**src/rtl/hybridcore_pkg.sv**
```systemverilog
// Shared types and constants for the hybridcore fetch stage.
package hybridcore_pkg;

    localparam int INSTR_W   = 32;
    localparam int HC_ADDR_W = 32;

    localparam logic [INSTR_W-1:0] HC_NOP = 32'h0000_0000;

    typedef struct packed {
        logic [INSTR_W-1:0]   instr;
        logic [HC_ADDR_W-1:0] pc;
    } fetch_entry_t;

endpackage

```
**src/rtl/hybridcore_fetch_fifo.sv**
```systemverilog
// Synchronous prefetch FIFO with flush; the head is read straight from the storage registers.
module hybridcore_fetch_fifo #(
    parameter  int DEPTH = 4,
    parameter  int WIDTH = 64,
    localparam int CNT_W = $clog2(DEPTH + 1)
) (
    input  logic             clk,
    input  logic             rst,
    input  logic             push,
    input  logic             pop,
    input  logic             flush,
    input  logic [WIDTH-1:0] push_data,
    output logic [WIDTH-1:0] head_data,
    output logic             head_valid,
    output logic [CNT_W-1:0] count
);

    localparam int PTR_W = $clog2(DEPTH);

    logic [WIDTH-1:0] mem [DEPTH];
    logic [PTR_W-1:0] wr_ptr;
    logic [PTR_W-1:0] rd_ptr;

    always_ff @(posedge clk) begin
        if (push && !flush && !rst) begin
            mem[wr_ptr] <= push_data;
        end
    end

    // Flush wins over push/pop; a pop of the head in the flush cycle has already been seen by the consumer.
    always_ff @(posedge clk) begin
        if (rst || flush) begin
            wr_ptr <= '0;
            rd_ptr <= '0;
            count  <= '0;
        end else begin
            if (push) begin
                wr_ptr <= wr_ptr + 1'b1;
            end
            if (pop) begin
                rd_ptr <= rd_ptr + 1'b1;
            end
            case ({push, pop})
                2'b10:   count <= count + CNT_W'(1);
                2'b01:   count <= count - CNT_W'(1);
                default: count <= count;
            endcase
        end
    end

    assign head_valid = (count != '0);
    assign head_data  = mem[rd_ptr];

endmodule

```
**src/rtl/hybridcore_fetch_unit.sv**
```systemverilog
// Fetch stage: PC, credit-based issue to a 1-cycle synchronous imem, prefetch FIFO, redirect flush.
module hybridcore_fetch_unit
    import hybridcore_pkg::*;
#(
    parameter int                  ADDR_W   = 32,
    parameter int                  DEPTH    = 4,
    parameter logic [ADDR_W-1:0]   RESET_PC = '0,
    parameter logic [INSTR_W-1:0]  NOP      = HC_NOP
) (
    input  logic                clk,
    input  logic                rst,
    input  logic                fetch_en,
    input  logic                redirect_valid,
    input  logic [ADDR_W-1:0]   redirect_pc,
    output logic                imem_en,
    output logic [ADDR_W-1:0]   imem_addr,
    input  logic [INSTR_W-1:0]  imem_rdata,
    output logic                instr_valid,
    input  logic                instr_ready,
    output logic [INSTR_W-1:0]  instr_out,
    output logic [ADDR_W-1:0]   instr_pc
);

    localparam int ENTRY_W = INSTR_W + ADDR_W;
    localparam int CNT_W   = $clog2(DEPTH + 1);
    localparam int USE_W   = CNT_W + 1;

    logic [ADDR_W-1:0]  pc;
    logic [ADDR_W-1:0]  inflight_pc;
    logic               inflight;
    logic [CNT_W-1:0]   fifo_count;
    logic               head_valid;
    logic [ENTRY_W-1:0] head_data;
    logic [USE_W-1:0]   used;
    logic [ADDR_W-1:0]  redirect_aligned;
    logic               issue;
    logic               push;
    logic               pop;

    assign redirect_aligned = redirect_pc & ~ADDR_W'(3);

    // Occupancy at the start of the cycle plus the outstanding read; a same-cycle pop frees nothing.
    assign used  = {1'b0, fifo_count} + USE_W'(inflight);
    assign issue = fetch_en && !rst && !redirect_valid && (used < USE_W'(DEPTH));

    // A read landing in a redirect cycle belongs to the old path and is dropped here.
    assign push = inflight && !redirect_valid && !rst;
    assign pop  = head_valid && instr_ready;

    always_ff @(posedge clk) begin
        if (rst) begin
            pc          <= RESET_PC;
            inflight    <= 1'b0;
            inflight_pc <= RESET_PC;
        end else if (redirect_valid) begin
            pc       <= redirect_aligned;
            inflight <= 1'b0;
        end else begin
            inflight <= issue;
            if (issue) begin
                pc          <= pc + ADDR_W'(4);
                inflight_pc <= pc;
            end
        end
    end

    hybridcore_fetch_fifo #(
        .DEPTH (DEPTH),
        .WIDTH (ENTRY_W)
    ) u_fifo (
        .clk        (clk),
        .rst        (rst),
        .push       (push),
        .pop        (pop),
        .flush      (redirect_valid),
        .push_data  ({imem_rdata, inflight_pc}),
        .head_data  (head_data),
        .head_valid (head_valid),
        .count      (fifo_count)
    );

    assign imem_en     = issue;
    assign imem_addr   = pc;
    assign instr_valid = head_valid;
    assign instr_out   = head_valid ? head_data[ENTRY_W-1 -: INSTR_W] : NOP;
    assign instr_pc    = head_valid ? head_data[ADDR_W-1:0] : RESET_PC;

endmodule

```
**config.mk**
```make
export PLATFORM = ihp-sg13g2
export DESIGN_NAME = hybridcore_fetch_unit
export DESIGN_NICKNAME = d
export VERILOG_FILES = /design/src/rtl/hybridcore_pkg.sv /design/src/rtl/hybridcore_fetch_fifo.sv /design/src/rtl/hybridcore_fetch_unit.sv
export SDC_FILE = /design/constraint.sdc
export NUM_CORES = 1
export LEC_CHECK = 0
export BUFFER_PORTS_ARGS = -buffer_cell sg13g2_buf_2
export CELL_PAD_IN_SITES_DETAIL_PLACEMENT = 1
export CELL_PAD_IN_SITES_GLOBAL_PLACEMENT = 1
export CORE_MARGIN = 18
export CORE_UTILIZATION = 50
export CTS_BUF_LIST = sg13g2_buf_16
export CTS_CLUSTER_DIAMETER = 100
export DETAILED_ROUTE_END_ITERATION = 7
export GPL_ROUTABILITY_DRIVEN = 1
export HOLD_SLACK_MARGIN = 0.1
export PLACE_DENSITY_LB_ADDON = 0.1
export SLEW_MARGIN = 5
export SYNTH_ARGS = -nofsm -noshare
export SYNTH_HDL_FRONTEND = slang
export SYNTH_SLANG_ARGS = --single-unit
```
**constraint.sdc**
```tcl
create_clock -name clk -period 1.55 [get_ports clk]
set_input_delay 0.2325 -clock clk [delete_from_list [all_inputs] [get_ports clk]]
set_output_delay 0.2325 -clock clk [all_outputs]
set_load 0.01 [all_outputs]
```
==> metrics.yaml, run 1 <==
pwr_density_cell_nw_per_um2: 578
grtUsageTotal: 0.0930
drv_fanout: 0
avgSynthCellArea_um2: 24.4
insertion_delay_ns: 0.26
wl_um: 52300
drt-wirelength-per-cell_um: 30.6
die_area_um2: 73300
setup_tns_ns: 0
num-nets-final: 1779
path_max_fanout: 8
seq_area_frac_synth: 0.565
drv_slew: 0
viasPerCell: 5.68
finalCritPeriodShare: 0.936
synth.distinct_cells: 39
fill_cells: 3084
start_util: 0.510
vdd_drop_max_uv: 8910
detail_route.first_pass.iterations: 4
cts_root_buf: "buf_16"
netlist_area_um2: 27600
arrival_ns: 1.22
htreeDepth: 3
rsz0062_at_grt: "no"
ys.flop_type: "dfrbpq_1"
cts-buffers-inserted: 49
layout.cells.non_filler: 1709
drt_iter0_markers: 319
place_congestion: 0.535
comb_power_share: 0.045
dpl_cell_area_um2: 31400
tritoncts: "done"
grt_overflow: 0
p_total_mw: 19.5
multiInputGateArea_um2: 10500
criticalPathCategory: "reg2out"
num_rows: 61
worstSetupEndpointType: "output pin"
clk_pin_slew_ns: 0.03
timing.fmax_mhz: 689
yosysMostFrequentCell: "dfrbpq_1"
p_leak_nw: 1340
synth_top_area_frac: 0.565
fin_crit_ns: 1.45
seq_area_um2: 15600
clk_path_buf_depth: 3
maxSlewHeadroom: 0.885
netSwitchingFraction: 0.149
grt_pass1_wl_um: 80500
drcViolationCount: 0
min_path_type: "in2reg"
via_count: 9705
max-cap-violations: 0
hold_viol: 0
grt_pass1_vias: 11007
dp_hpwl_um: 39900
cts_sinks: 318
ys_seq_elements: 318
design_area_um2: 33700
grt_max_degree: 9
preCtsSetupSlack_ns: 0.0378
cp_data_required_time_ns: 1.32
synth_warnings: 1
n_tap_cell: 0
clkPwrFrac: 0.358
die_x_um: 271
setup_viol: 0
core_area_um2: 54000
ys_top_cells_by_area: "dfrbpq_1 (57%), mux2_1 (17%), mux4_1 (8.6%)"
fp.dieH_um: 271
skew_ns: 0.00630
yosys.area.top_type: "dfrbpq_1"
seq_power_share: 0.598
setup_slack_ns: 0.0996
hold_buffers: 0
diodes: 0
port_buffers: 160
outcome: "finished clean"
antenna_found_initial: 0
ant_nets: 0
io_pins: 167
syn_inst: 1131
layout-drive-gt1-share: 0.169
p_switching_mw: 2.90
area_growth_pct: 22.4
dp.cells: 1656
worstSetupStartpointType: "flop"
internal-power_mw: 16.6
worstMarginPinSlew_ns: 0.288
yosys-top-cells-count: "dfrbpq_1 (318), mux2_1 (259), nand2_1 (96)"
==> cell usage in the layout, fill, tap and decap left out, drive strengths merged <==
master	count
buf	361
tiehi	318
dfrbpq	318
mux2	259
nand2	96
and2	71
mux4	62
a21oi	58
nor2	24
o21ai	19
nand3	17
a22oi	13
nor4	13
inv	12
nand4	11
nor3	9
nand2b	8
nor2b	5
and4	5
and3	5
xor2	4
xnor2	4
tielo	4
a21o	3
or2	3
a221oi	3
nand3b	2
or3	1
or4	1
==> registers in the layout, summed over array words and instances (netlist names), named ones only <==
name and count:
u_fifo.count 3, inflight_pc 30, inflight 1, imem_addr 30, u_fifo.rd_ptr 2, u_fifo.mem 248
u_fifo.wr_ptr 2
==> cells by family after synthesis <==
family,synth area share
AO/OA/AOI/OAI,0.0338
XOR/XNOR,0.00421
buffers and inverters,0.0514
flip-flops,0.565
multiplexers,0.256
other,0.000527
AND/OR/NAND/NOR,0.0883
==> layout make-up <==
type / count / share of cell area
inverter: 11 / 0.00264
clock buffer: 49 / 0.0659
sequential: 318 / 0.462
multi-input combinational: 696 / 0.313
tie: 322 / 0.0693
timing repair buffer: 312 / 0.0871
clock inverter: 1 / 0.000215
==> power by group through the flow <==
stage          Clock [mW]  Sequential, mW  Combinational (mW)
6_report             6.97            11.6               0.869
2_1_floorplan           0            11.7               0.628
4_1_cts              7.06            11.6               0.859
5_1_grt              7.36            11.7               0.954
3_3_place_gp            0            11.7               0.834
3_5_place_dp            0            11.7               0.850
==> worst max-delay path, cell delays in order (launching register included) <==
cell and delay (ns):
dfrbpq_2 0.22, buf_8 0.12, buf_2 0.17, mux4_1 0.28, and2_1 0.09, buf_2 0.08
==> routing by layer <==
metal	vias up	part of all wire	routed length (um)	global-route usage
Metal3	44	0.45	23700	0.153
Metal2	4466	0.54	28500	0.226
Metal1	5195	-	-	-
Metal4	0	0.0027	143	0
Metal5	-	0	0	0
==> final timing paths <==
path              cells after the start                          to  slack [ns]                       start
setup / recovery                      5                instr_pc[31]         0.1                        flop
hold / removal                        3  imem_addr[20]$_SDFFE_PP0P_        0.15             redirect_pc[20]
setup reg to reg                      6  imem_addr[29]$_SDFFE_PP0P_        0.14  imem_addr[11]$_SDFFE_PP0P_
hold reg to reg                       1  u_fifo.mem[1][5]$_DFFE_PP_        0.31  u_fifo.mem[1][5]$_DFFE_PP_
==> metrics by stage <==
stage	hold slack, ns	utilization
global route	0.107	0.624
detailed placement	0.309	0.582
finish	0.145	0.624
CTS	0.112	0.624
global placement	0.308	0.582
floorplan	0.299	-
==> repair_timing <==
action                     4_1_cts  5_1_grt
gates resized for setup          8        6
setup buffers                    3        0
pin swaps                        1        1
gates cloned                     0        0
setup endpoints to repair       51       28
Power figures use the tool's default switching activity.
==> inputs of run 2 (changes only) <==
--- a/config.mk
+++ b/config.mk
@@ -14,6 +14,7 @@
 export CTS_CLUSTER_DIAMETER = 100
 export DETAILED_ROUTE_END_ITERATION = 7
 export GPL_ROUTABILITY_DRIVEN = 1
+export GPL_TIMING_DRIVEN = 0
 export HOLD_SLACK_MARGIN = 0.1
 export PLACE_DENSITY_LB_ADDON = 0.1
 export SLEW_MARGIN = 5
==> metrics.yaml, run 2 (synthesis gave the netlist of run 1 again) <==
setup_viol: 0  # unchanged
crit_end: "imem_addr[26]$_SDFFE_PP0P_"
grt_overflow: 0  # unchanged
fin_hold_ws_ns: 0.135  # -0.0105 ns
dp.cells: 1675  # +1.1%
drv_fanout: 0  # unchanged
cts-buffers-inserted: 49  # unchanged
grt_pass1_wl_um: 85800  # +6.6%
fin_crit_ns: 1.51  # +0.0640 ns
io_pins: 167  # unchanged
die_area_um2: 73300  # unchanged
worstSetupEndpointType: "flop"
layout_common_cells: "tiehi (318), dfrbpq_1 (313), mux2_1 (259)"
viasPerCell: 5.80  # +2.1%
n_tap_cell: 0  # unchanged
core_area_um2: 54000  # unchanged
criticalPathCategory: "reg2reg"
fp.dieH_um: 271  # unchanged
wl_um: 57100  # +9.1%
p_total_mw: 19.6  # +0.78%
cts_root_buf: "buf_16"
drcViolationCount: 0  # unchanged
cp_data_required_time_ns: 1.68  # +0.36 ns
drt-wirelength-per-cell_um: 33.0  # +7.6%
reg2reg_to: "imem_addr[26]$_SDFFE_PP0P_"
num_rows: 61  # unchanged
min_path_type: "in2reg"
place_congestion: 0.533  # -0.36%
crit_family: "simple AND/OR/NAND/NOR gates"
layout-drive-gt1-share: 0.203  # +0.0341
grt_max_degree: 9  # unchanged
cp.depth: 8  # +3
vdd_drop_max_uv: 6690  # -25%
final_common_cell: "tiehi"
cts_sinks: 318  # unchanged
crit_path_start: "imem_addr[3]$_SDFFE_PP0P_"
worstSetupStartpointType: "flop"
max-cap-violations: 0  # unchanged
die_x_um: 271  # unchanged
path_buf_inv: 3  # unchanged
start_util: 0.510  # unchanged
maxSlewHeadroom: 0.875  # -0.0104
p_leak_nw: 1300  # -3.0%
design_area_um2: 34700  # +3.0%
ant_nets: 0  # unchanged
area_growth_pct: 26.1
outcome: "finished clean"
hold_buffers: 0  # unchanged
port_buffers: 158  # -1.3%
skew_ns: 0.00404  # -0.00226 ns
largest_reg_flops: 248  # unchanged
rsz0062_at_grt: "yes"
via_count: 10047  # +3.5%
hold_viol: 0  # unchanged
top_register: "u_fifo.mem"
cpMostUsedCell: "buf_2"
finalCritPeriodShare: 0.977  # +0.0413
dpl_cell_area_um2: 31800  # +1.2%
reg2reg_from: "imem_addr[3]$_SDFFE_PP0P_"
clk_pin_slew_ns: 0.03  # about the same
layout.cells.non_filler: 1732  # +1.3%
preCtsSetupSlack_ns: -0.572  # -0.610 ns
worstMarginPinSlew_ns: 0.314  # +0.0260 ns
path_max_fanout: 7  # -1
slowest_delay_ns: 0.27  # about the same
grt_pass1_vias: 11267  # +2.4%
rrSetupSlack_ns: 0.04  # -0.10 ns
final_util: 0.643  # +0.0189
insertion_delay_ns: 0.26  # about the same
grtUsageTotal: 0.101  # +0.00817
drv_slew: 0  # unchanged
dp_hpwl_um: 42800  # +7.4%
diodes: 0  # unchanged
fill_cells: 3021  # -2.0%
arrival_ns: 1.65  # +0.43 ns
drt_iter0_markers: 440  # +38%
num-nets-final: 1802  # +1.3%
crit_slowest_cell: "dfrbpq_1"
clk_path_buf_depth: 3  # unchanged
htreeDepth: 3  # unchanged
antenna_found_initial: 0  # unchanged
setup_tns_ns: 0  # unchanged
crit_chain: "buf_16, and4_1, buf_2, nand4_1, buf_2, or4_1, a22oi_1, o21ai_1"
pwr_density_cell_nw_per_um2: 565  # -2.2%
timing.fmax_mhz: 660  # -4.2%
detail_route.first_pass.iterations: 5  # +1
r2r_cells: 8  # +2
setup_slack_ns: 0.0356  # -0.0640 ns
tritoncts: "done"
run 2: final cells by class:
cell class                 instances  area, um^2  share of cell area
sequential                       318       15600               0.449
multi-input combinational        696       10600               0.304
timing repair buffer             240        2490              0.0717
tie                              322        2340              0.0673
clock buffer                      49        2220              0.0640
buffer                            95        1450              0.0417
inverter                          11        88.9             0.00256
clock inverter                     1        7.26            0.000209
run 2: power breakdown:
group          internal (mW)  switching, mW
Combinational          0.536          0.438
Clock                   4.60           2.40
Sequential              11.5          0.135
run 2: routing by layer:
| metal | wire (um) | part of all wire | GRT usage | vias to the layer above |
|---|---|---|---|---|
| Metal5 | 5 | 0.000088 | 0 | - |
| Metal3 | 24800 | 0.43 | 0.161 | 107 |
| Metal2 | 31500 | 0.55 | 0.253 | 4690 |
| Metal4 | 783 | 0.014 | 0 | 2 |
| Metal1 | - | - | - | 5248 |
run 2: repair_timing:
action	CTS	global route
setup endpoints to repair	185	190
pin swaps	3	4
setup buffers	6	10
hold endpoints to repair	0	0
gates resized for setup	87	39
run 2: worst min-delay path, delay by kind of cell:
kind / cells / cell delay (ns)
and+or+nand+nor: 2 / 0.07
buffers and inverters: 1 / 0.06
run 2: how the worst min path moves through the flow:
stage | start | end | slack (ns) | cells past startpoint
3_3_place_gp | u_fifo.mem[0][61]$_DFFE_PP_ | u_fifo.mem[0][61]$_DFFE_PP_ | 0.31 | 1
4_1_cts | redirect_pc[20] | imem_addr[20]$_SDFFE_PP0P_ | 0.10 | 3
3_5_place_dp | u_fifo.mem[1][16]$_DFFE_PP_ | u_fifo.mem[1][16]$_DFFE_PP_ | 0.31 | 1
6_report | redirect_pc[20] | imem_addr[20]$_SDFFE_PP0P_ | 0.13 | 3
2_1_floorplan | u_fifo.mem[0][10]$_DFFE_PP_ | u_fifo.mem[0][10]$_DFFE_PP_ | 0.30 | 1
5_1_grt | redirect_pc[24] | imem_addr[24]$_SDFFE_PP0P_ | 0.10 | 3
